===== src/rtl/lzc_rr_arbiter.sv =====
// lzc_rr_arbiter: round-robin sharing of one leading-zero counter with a 2-stage stallable pipeline
module lzc_core #(
   parameter int    SIZE     = 64,
   parameter int    OUT_SIZE = $clog2(SIZE + 1),
   parameter string FAMILY   = "Agilex"
) (
   input  logic [SIZE-1:0]     din,
   output logic [OUT_SIZE-1:0] count
);
   if (FAMILY != "Agilex" && FAMILY != "Stratix 10") begin : g_bad_family
      $error("lzc_core: unsupported FAMILY");
   end
   // Ascending scan: the highest set bit is the last to write the count
   always_comb begin
      count = OUT_SIZE'(SIZE);
      for (int i = 0; i < SIZE; i++)
         if (din[i]) count = OUT_SIZE'(SIZE - 1 - i);
   end
endmodule

module lzc_rr_arbiter #(
   parameter int    NUM_REQ  = 4,
   parameter int    SIZE     = 64,
   parameter int    OUT_SIZE = $clog2(SIZE + 1),
   parameter int    ID_W     = $clog2(NUM_REQ),
   parameter string FAMILY   = "Agilex"
) (
   input  logic                    clk,
   input  logic                    rst_n,
   input  logic [NUM_REQ-1:0]      req_valid,
   input  logic [NUM_REQ*SIZE-1:0] req_data,
   output logic [NUM_REQ-1:0]      req_ready,
   output logic                    rsp_valid,
   input  logic                    rsp_ready,
   output logic [ID_W-1:0]         rsp_id,
   output logic [OUT_SIZE-1:0]     rsp_count,
   output logic                    rsp_zero
);
   logic                v1_q, v1_d, v2_q, v2_d, zero2_q, zero2_d;
   logic [ID_W-1:0]     id1_q, id1_d, id2_q, id2_d, ptr_q, ptr_d, win, lo, hi;
   logic [SIZE-1:0]     data1_q, data1_d, win_data, lo_data, hi_data;
   logic [OUT_SIZE-1:0] count2_q, count2_d, count1;
   logic                adv1, adv2, grant, found, found_hi;

   lzc_core #(.SIZE(SIZE), .OUT_SIZE(OUT_SIZE), .FAMILY(FAMILY)) u_lzc (
      .din  (data1_q),
      .count(count1)
   );

   // Lowest valid index at or above ptr wins; otherwise wrap to the lowest valid index
   always_comb begin
      adv2 = ~(v2_q & ~rsp_ready);
      adv1 = ~v1_q | adv2;
      lo = '0;
      hi = '0;
      lo_data = '0;
      hi_data = '0;
      found = 1'b0;
      found_hi = 1'b0;
      for (int i = NUM_REQ - 1; i >= 0; i--) begin
         if (req_valid[i]) begin
            lo = ID_W'(i);
            lo_data = req_data[i*SIZE +: SIZE];
            found = 1'b1;
         end
         if (req_valid[i] && ID_W'(i) >= ptr_q) begin
            hi = ID_W'(i);
            hi_data = req_data[i*SIZE +: SIZE];
            found_hi = 1'b1;
         end
      end
      win = found_hi ? hi : lo;
      win_data = found_hi ? hi_data : lo_data;
      grant = found & adv1 & rst_n;
      req_ready = grant ? (NUM_REQ'(1) << win) : '0;
      ptr_d = grant ? ((win == ID_W'(NUM_REQ - 1)) ? '0 : win + 1'b1) : ptr_q;
      v1_d = adv1 ? grant : v1_q;
      id1_d = (adv1 && grant) ? win : id1_q;
      data1_d = (adv1 && grant) ? win_data : data1_q;
      v2_d = adv2 ? v1_q : v2_q;
      id2_d = (adv2 && v1_q) ? id1_q : id2_q;
      count2_d = (adv2 && v1_q) ? count1 : count2_q;
      zero2_d = (adv2 && v1_q) ? (count1 == OUT_SIZE'(SIZE)) : zero2_q;
   end

   always_ff @(posedge clk) begin
      if (!rst_n) begin
         v1_q <= 1'b0;
         v2_q <= 1'b0;
         ptr_q <= '0;
         id1_q <= '0;
         id2_q <= '0;
         data1_q <= '0;
         count2_q <= '0;
         zero2_q <= 1'b0;
      end else begin
         v1_q <= v1_d;
         v2_q <= v2_d;
         ptr_q <= ptr_d;
         id1_q <= id1_d;
         id2_q <= id2_d;
         data1_q <= data1_d;
         count2_q <= count2_d;
         zero2_q <= zero2_d;
      end
   end

   assign rsp_valid = v2_q;
   assign rsp_id = id2_q;
   assign rsp_count = count2_q;
   assign rsp_zero = zero2_q;
endmodule


===== config.mk =====
export PLATFORM = asap7
export DESIGN_NAME = lzc_rr_arbiter
export DESIGN_NICKNAME = d
export VERILOG_FILES = /design/src/rtl/lzc_rr_arbiter.sv
export SDC_FILE = /design/constraint.sdc
export NUM_CORES = 1
export LEC_CHECK = 0
export ABC_AREA = 1
export BUFFER_PORTS_ARGS = -buffer_cell BUFx2_ASAP7_75t_R
export CAP_MARGIN = 20
export CORE_MARGIN = 2
export CORE_UTILIZATION = 51
export CORNER = TC
export CTS_CLUSTER_SIZE = 20
export DETAILED_ROUTE_END_ITERATION = 7
export HOLD_SLACK_MARGIN = 8.0
export PLACE_DENSITY = 0.8
export REMOVE_ABC_BUFFERS = 1
export SLEW_MARGIN = 20
export SYNTH_ARGS = -nofsm -noshare
export SYNTH_HDL_FRONTEND = slang
export SYNTH_HIERARCHICAL = 1
export SYNTH_MINIMUM_KEEP_SIZE = 0
export SYNTH_SLANG_ARGS = --single-unit

===== constraint.sdc =====
# times in ps, capacitances in fF
create_clock -name clk -period 580 [get_ports clk]
set_clock_uncertainty 20 [all_clocks]
set_input_delay 58 -clock clk [delete_from_list [all_inputs] [get_ports clk]]
set_output_delay 58 -clock clk [all_outputs]
set_load 2 [all_outputs]

==> results of run 1 <==
## metrics by stage
| stage | utilization | instance area, sq um | worst slack [ps] | cells |
|---|---|---|---|---|
| global placement | 0.578 | 168 | -45.8 | 1799 |
| detailed placement | 0.578 | 168 | -51.1 | 1799 |
| finish | 0.587 | 171 | -56.4 | 1823 |
| floorplan | - | 142 | -416 | 1373 |
| global route | 0.587 | 171 | -84.8 | 1823 |
| CTS | 0.585 | 170 | -54.1 | 1822 |
## cell families (layout without fill, tap and decap cells)
group / Yosys count / after routing / synth area share
buf+inv: 357 / 562 / 0.131
simple gates: 312 / 312 / 0.184
flops: 80 / 80 / 0.154
compound gates: 743 / 743 / 0.531
## per-layer routing
layer / vias up / wire length, um / track usage
M7: - / 0 / 0
M6: 0 / 0 / 0
M5: 0 / 258 / 0.0423
M4: 185 / 667 / 0.0461
M3: 1154 / 2090 / 0.231
M2: 7343 / 1540 / 0.255
M1: 5440 / - / -
## area by class of cell
class | instances | area share
multi-input combinational | 1055 | 0.632
timing repair buffer | 308 | 0.138
sequential | 80 | 0.136
inverter | 238 | 0.0621
tap | 126 | 0.0215
clock buffer | 15 | 0.00972
clock inverter | 1 | 0.000426
## state kept, by name, indices dropped and copies added, names as in the netlist
name,cells
rsp_zero,1
v1_q,1
data1_q,64
rsp_valid,1
ptr_q,2
rsp_count,7
rsp_id,2
id1_q,2
## cell usage in the layout (no fill, tap or decap), types with 5 or more instances in the layout
| cell type | n |
|---|---|
| BUFx2 | 282 |
| INVx1 | 229 |
| AO21x1 | 221 |
| AOI21x1 | 159 |
| OA21x2 | 154 |
| OAI21x1 | 139 |
| NOR2x1 | 94 |
| DFFHQNx1 | 80 |
| NAND2x1 | 62 |
| OR3x1 | 60 |
| AND2x2 | 51 |
| AOI22x1 | 47 |
| AND3x1 | 24 |
| BUFx3 | 21 |
| AOI211x1 | 16 |
| BUFx4 | 9 |
| OR4x1 | 8 |
| OA211x2 | 7 |
| OR2x2 | 6 |
| INVx2 | 5 |
## worst reg2reg max path: stages (launching register included)
cell and delay [ps]:
DFFHQNx1 56, INVx1 18, NOR2x1 15, OA21x2 19
OA211x2 31, OR3x1 29, NAND2x1 13, AOI211x1 17
OR3x1 32, NAND2x1 14, AOI211x1 18, OR3x1 32
NAND2x1 12, AOI211x1 17, OR3x1 32, NAND2x1 12
AOI211x1 17, OR3x1 32, NAND2x1 13, AOI211x1 17
OR3x1 32, NAND2x1 12, AOI211x1 20, OAI21x1 17
AOI211x1 22, OR4x1 39, AOI21x1 13
## where the power goes
part	internal (mW)	leakage (nW)	switching [mW]
registers	0.188	18.2	0.0118
logic	0.163	111	0.212
clock network	0.0500	2.07	0.0585
total	0.401	131	0.283
## final timing paths
check	slack [ps]	to	startpoint
hold reg to reg	33	rsp_id[0]	rsp_id[0]
hold / removal	11	data1_q[44]	req_data[44]
setup / recovery	-56	rsp_zero	data1_q[2]
setup reg to reg	-56	rsp_zero	data1_q[2]
## what timing repair did
action / in CTS / in global routing
setup buffers: 2 / 0
endpoints found under the hold margin: 5 / 0
hold buffers: 5 / 0
pin swaps: 1 / 0
endpoints found under the setup margin: 2 / 3
resized for setup: 0 / 1
==> impl_summary.txt, run 1 <==
----------------------------------------------------
[Detailed routing]
  Vias after detailed routing ... 14,100
  DR pass1 iterations ... 4
  Drt first-iter violations ... 229
  Antenna Nets Post-Route ... 0
  Total Routed Length ... 4.56 mm
  Post-detailed-route DRC marker count ... 0
  Wire per inst ... 2.50 um
  Routed vias/inst ... 7.75

[Synth]
  Post-synthesis sequential area ratio ... 0.154
  Gate count of the mapped netlist ... 1,492
  Largest area contributor in the synthesized netlist ... DFFHQNx1
  Dominant cell by count in the synthesized netlist ... INVx1
  Portion of synthesized cell area occupied by the leading cell type ... 0.154
  Post-synthesis cell type count ... 27
  Top area cells in the synthesized netlist ... DFFHQNx1, AO21x1, AOI21x1, OAI21x1, OA21x2
  Flip-flop cell with the highest count after synthesis ... DFFHQNx1
  Top cell types by occurrence after synthesis ... INVx1, AO21x1, AOI21x1
  Share of synthesized registers carrying an async set or reset ... 0
  Avg Cell Area, Syn ... 0.101 sq um
  Synth Register Bits ... 80
  Synth Cell Area ... 151 sq um
  Yosys Warn Count ... 33

[Timing]
  Setup tns final ... -109 ps
  RSZ-0062 raised after global routing ... true
  Worst-case hold slack ... 11.1 ps
  Worst slew margin relative to its limit ... 0.198
  Setup violations, final ... 3
  Maximum clock frequency ... 1570 MHz
  Shortest period the worst path allows ... 636 ps
  Worst Max-Slew Pin Slew ... 256 ps
  Share of the clock period used by the worst path ... 1.10
  Max-slew violations ... 0
  Number of failing hold endpoints at the final stage ... 0
  Worst setup slack after layout ... -56.4 ps

[Floorplanning]
  Overall die area ... 450 sq um
  Number of primary I/O pins ... 278
  Die H ... 21.2 um
  Core outline area ... 291 sq um
  Number of rows in the core area ... 63
  Die width ... 21.2 um
  Starting utilization of the core area ... 0.519

[Setup path]
  Crit path buffers/inverters ... 1
  Worst Reg2Reg Path Length in Cells ... 26
  Data arrival, critical path ... 666 ps
  Worst stage delay on the critical path ... 56 ps
  Number of cells on the critical path ... 26
  WS Path Type ... flop to flop
  Critical path's most frequent cell ... AOI211x1
  CP top delay family ... simple AND/OR/NAND/NOR gates
  Maximum net fanout on the critical path ... 2
  Type of element launching the critical path ... flop
  Data required, critical path ... 610 ps
  Critical path capture point type ... flop
  Slowest stage cell on the critical path ... DFFHQNx1

[Clock tree]
  Max H-tree Level ... 3
  Number of clock sinks ... 80
  Clock root buffer ... BUFx4
  TritonCTS clock tree ... built
  Post-CTS clock slew at the launch and capture registers of the worst setup and hold paths ... 27 ps
  Buffers from clock root to sink, at most ... 2
  Clock insertion delay at the later pin of the skew report ... 66 ps
  Num CTS Buffers ... 9

[Global routing]
  Total global-route track usage ... 0.118
  Vias in the first global route ... 13,000
  Grt total ovfl ... 0
  First-pass GRT wire length ... 6.93 mm
  Largest net degree at the start of global routing ... 124

[Hold path]
  Number of stages on the worst hold path ... 5
  Hold crit path type ... primary input to flop

[Power]
  Static leakage ... 131 nW
  Worst vdd ir ... 0.00133 V
  Total power of the final layout ... 684 uW
  Power density normalized to cell area ... 4000 nW/um^2

[Run status]
  Failing checks ... negative setup slack
  Outcome ... complete, but fails checks

[Layout]
  Total Nets Final ... 1,955
  Fillers ... 1,749
  Number of diodes ... 0
  Storage element area ... 23.3 sq um
  Area taken by multi-input logic gates ... 108 sq um
  Area grow syn2layout ... 13.1%
  Fraction of layout cells with a size suffix above 1 ... 0.328

[Place]
  HPWL after detailed placement ... 3.28 mm
  Final GP Congestion ... 0.575
  Number of buffers added on ports ... 277

[Job]
  Number of max-cap violations ... 0

----------------------------------------------------
Note: power is estimated with default switching activity, not from simulation.
==> run 2: changes to the inputs <==
- CORE_MARGIN: 2 -> unset
==> impl_summary.txt, run 2 (synthesis results as in run 1) <==
----------------------------------------------------
[Place]
  Cell Area, Placed ... 169 sq um (+0.24%)
  Number of buffers added on ports ... 277 (unchanged)
  Placement Setup Slack ... -48.9 ps (+2.27 ps)
  HPWL after detailed placement ... 2.98 mm (-9.2%)
  Placed cells ... 1,805 (+0.33%)
  Final GP Congestion ... 0.570 (-0.89%)

[Setup path]
  Origin of the critical flop-to-flop path ... data1_q[2]
  Data arrival, critical path ... 666 ps (about the same)
  Critical path capture point type ... flop
  WS Path Type ... flop to flop
  Type of element launching the critical path ... flop
  Crit path launch ... data1_q[2]
  FF-to-FF End ... rsp_zero
  Setup slack on the worst flop-to-flop path ... -55 ps (about the same)
  Maximum net fanout on the critical path ... 2 (unchanged)
  Data required, critical path ... 611 ps (about the same)
  Worst Reg2Reg Path Length in Cells ... 26 (unchanged)

[Detailed routing]
  Total Routed Length ... 4.18 mm (-8.3%)
  Wire per inst ... 2.28 um (-8.8%)
  DR pass1 iterations ... 4 (unchanged)
  Vias after detailed routing ... 14,000 (-1.0%)
  Post-detailed-route DRC marker count ... 0 (unchanged)
  Drt first-iter violations ... 279 (+22%)
  Antenna Nets Post-Route ... 0 (unchanged)
  Routed vias/inst ... 7.63 (-1.5%)

[Timing]
  RSZ-0062 raised after global routing ... true
  Share of the clock period used by the worst path ... 1.10 (-0.00224)
  Setup tns final ... -85.5 ps (+23.7 ps)
  Worst slew margin relative to its limit ... 0.243 (+0.0442)
  Number of failing hold endpoints at the final stage ... 0 (unchanged)
  Worst Max-Slew Pin Slew ... 242 ps (-14.1 ps)
  Shortest period the worst path allows ... 635 ps (-1.30 ps)
  Setup violations, final ... 3 (unchanged)
  Worst setup slack after layout ... -55.1 ps (+1.30 ps)
  Maximum clock frequency ... 1570 MHz (+0.20%)
  Max-slew violations ... 0 (unchanged)

[Layout]
  Final design utilization ... 0.588 (+0.00110)
  Max reg flops ... 64 (unchanged)
  Area grow syn2layout ... 13.7%
  Most common cell after layout, fill and taps aside ... BUFx2
  Most flops, register ... data1_q
  Non-filler instance count after layout ... 1,833 (+0.55%)
  Fraction of layout cells with a size suffix above 1 ... 0.332 (+0.00394)
  Commonest cells after routing, fill and taps aside ... BUFx2, INVx1, AO21x1
  Total Nets Final ... 1,965 (+0.51%)
  Number of diodes ... 0 (unchanged)
  Post-route cell area ... 172 sq um (+0.50%)

[Clock tree]
  Post-CTS clock slew at the launch and capture registers of the worst setup and hold paths ... 27 ps (about the same)
  Num CTS Buffers ... 9 (unchanged)
  Max H-tree Level ... 3 (unchanged)
  Clock insertion delay at the later pin of the skew report ... 69 ps (+3 ps)
  Buffers from clock root to sink, at most ... 2 (unchanged)
  Clock root buffer ... BUFx4
  Number of clock sinks ... 80 (unchanged)
  TritonCTS clock tree ... built

[Global routing]
  Total global-route track usage ... 0.137 (+0.0188)
  First-pass GRT wire length ... 6.54 mm (-5.6%)
  Grt total ovfl ... 0 (unchanged)
  Vias in the first global route ... 13,300 (+2.1%)
  Largest net degree at the start of global routing ... 102 (-18%)

[Hold path]
  End point of the most critical hold path ... data1_q[44]
  Hold Path Origin ... req_data[44]
  Hold crit path type ... primary input to flop
  Number of stages on the worst hold path ... 5 (unchanged)

[Floorplanning]
  Overall die area ... 369 sq um (-18%)
  Die H ... 19.2 um (-9.4%)
  Die width ... 19.2 um (-9.4%)
  Core outline area ... 292 sq um (+0.32%)
  Number of primary I/O pins ... 278 (unchanged)
  Number of rows in the core area ... 63 (unchanged)
  Starting utilization of the core area ... 0.517 (-0.00163)

[Power]
  Static leakage ... 132 nW (+0.83%)
  Worst vdd ir ... 0.00138 V (+4.3%)
  Power density normalized to cell area ... 4130 nW/um^2 (+3.2%)

[Job]
  Number of max-cap violations ... 0 (unchanged)

[Run status]
  Failing checks ... negative setup slack
  Outcome ... complete, but fails checks

----------------------------------------------------
## run 2: cell count changes in the layout (fill, tap and decap cells not counted), sizes merged
cell,previous run,this run
BUF,323,330
INV,239,242
## run 2: worst max-delay path, stage by stage, from the launching register on
cell and delay (ps):
DFFHQNx1 57, INVx1 17, NOR2x1 14, OA21x2 18, OA211x2 31, OR3x1 30, NAND2x1 13, AOI211x1 17
OR3x1 32, NAND2x1 13, AOI211x1 17, OR3x1 32, NAND2x1 12, AOI211x1 17, OR3x1 33, NAND2x1 13
AOI211x1 17, OR3x1 32, NAND2x1 12, AOI211x1 17, OR3x1 33, NAND2x1 12, AOI211x1 19, OAI21x1 16
AOI211x1 20, OR4x1 39, AOI21x1 13
## run 2: cell type report
class,count,area (sq um)
flip-flops and latches,80,23.3
repair buffers,318,23.9
fillers,1670,120
inverters,238,10.6
clock inverters,4,0.350
multi-input cells,1055,108
well taps,126,3.67
clock buffers,12,1.91
## run 2: per-stage QoR
step,power (mW),hold WS [ps]
after floorplan,0.507,31.4
after global placement,0.574,33.3
after detailed placement,0.577,34.1
after CTS,0.708,8.66
after global routing,0.735,8.29
final,0.710,10.3
## run 2: where the power goes
part           total (mW)  switching [mW]  leakage, nW  internal [mW]
Sequential          0.200          0.0121         18.2          0.188
Clock               0.133          0.0646         3.05         0.0688
Combinational       0.376           0.213          111          0.163
## run 2: how the worst max path moves through the flow
stage | endpoint | slack [ps]
detailed placement | rsp_zero | -49
global route | rsp_zero | -86
global placement | rsp_zero | -44
CTS | rsp_zero | -56
finish | rsp_zero | -55
floorplan | req_ready[0] | -416
## run 2: timing repair
action,CTS,global route
gates resized for setup,1,0
endpoints found under the setup margin,3,3
hold endpoints to repair,7,4
setup buffers,1,1
hold buffers,6,4
pin swaps,5,1
## run 2: routing by layer
metal,vias up,global-route usage,wire (um)
M7,-,0,0
M6,0,0,0
M5,0,0.0355,177
M4,164,0.0451,643
M3,1184,0.272,1960
M2,7173,0.313,1390
M1,5460,-,-
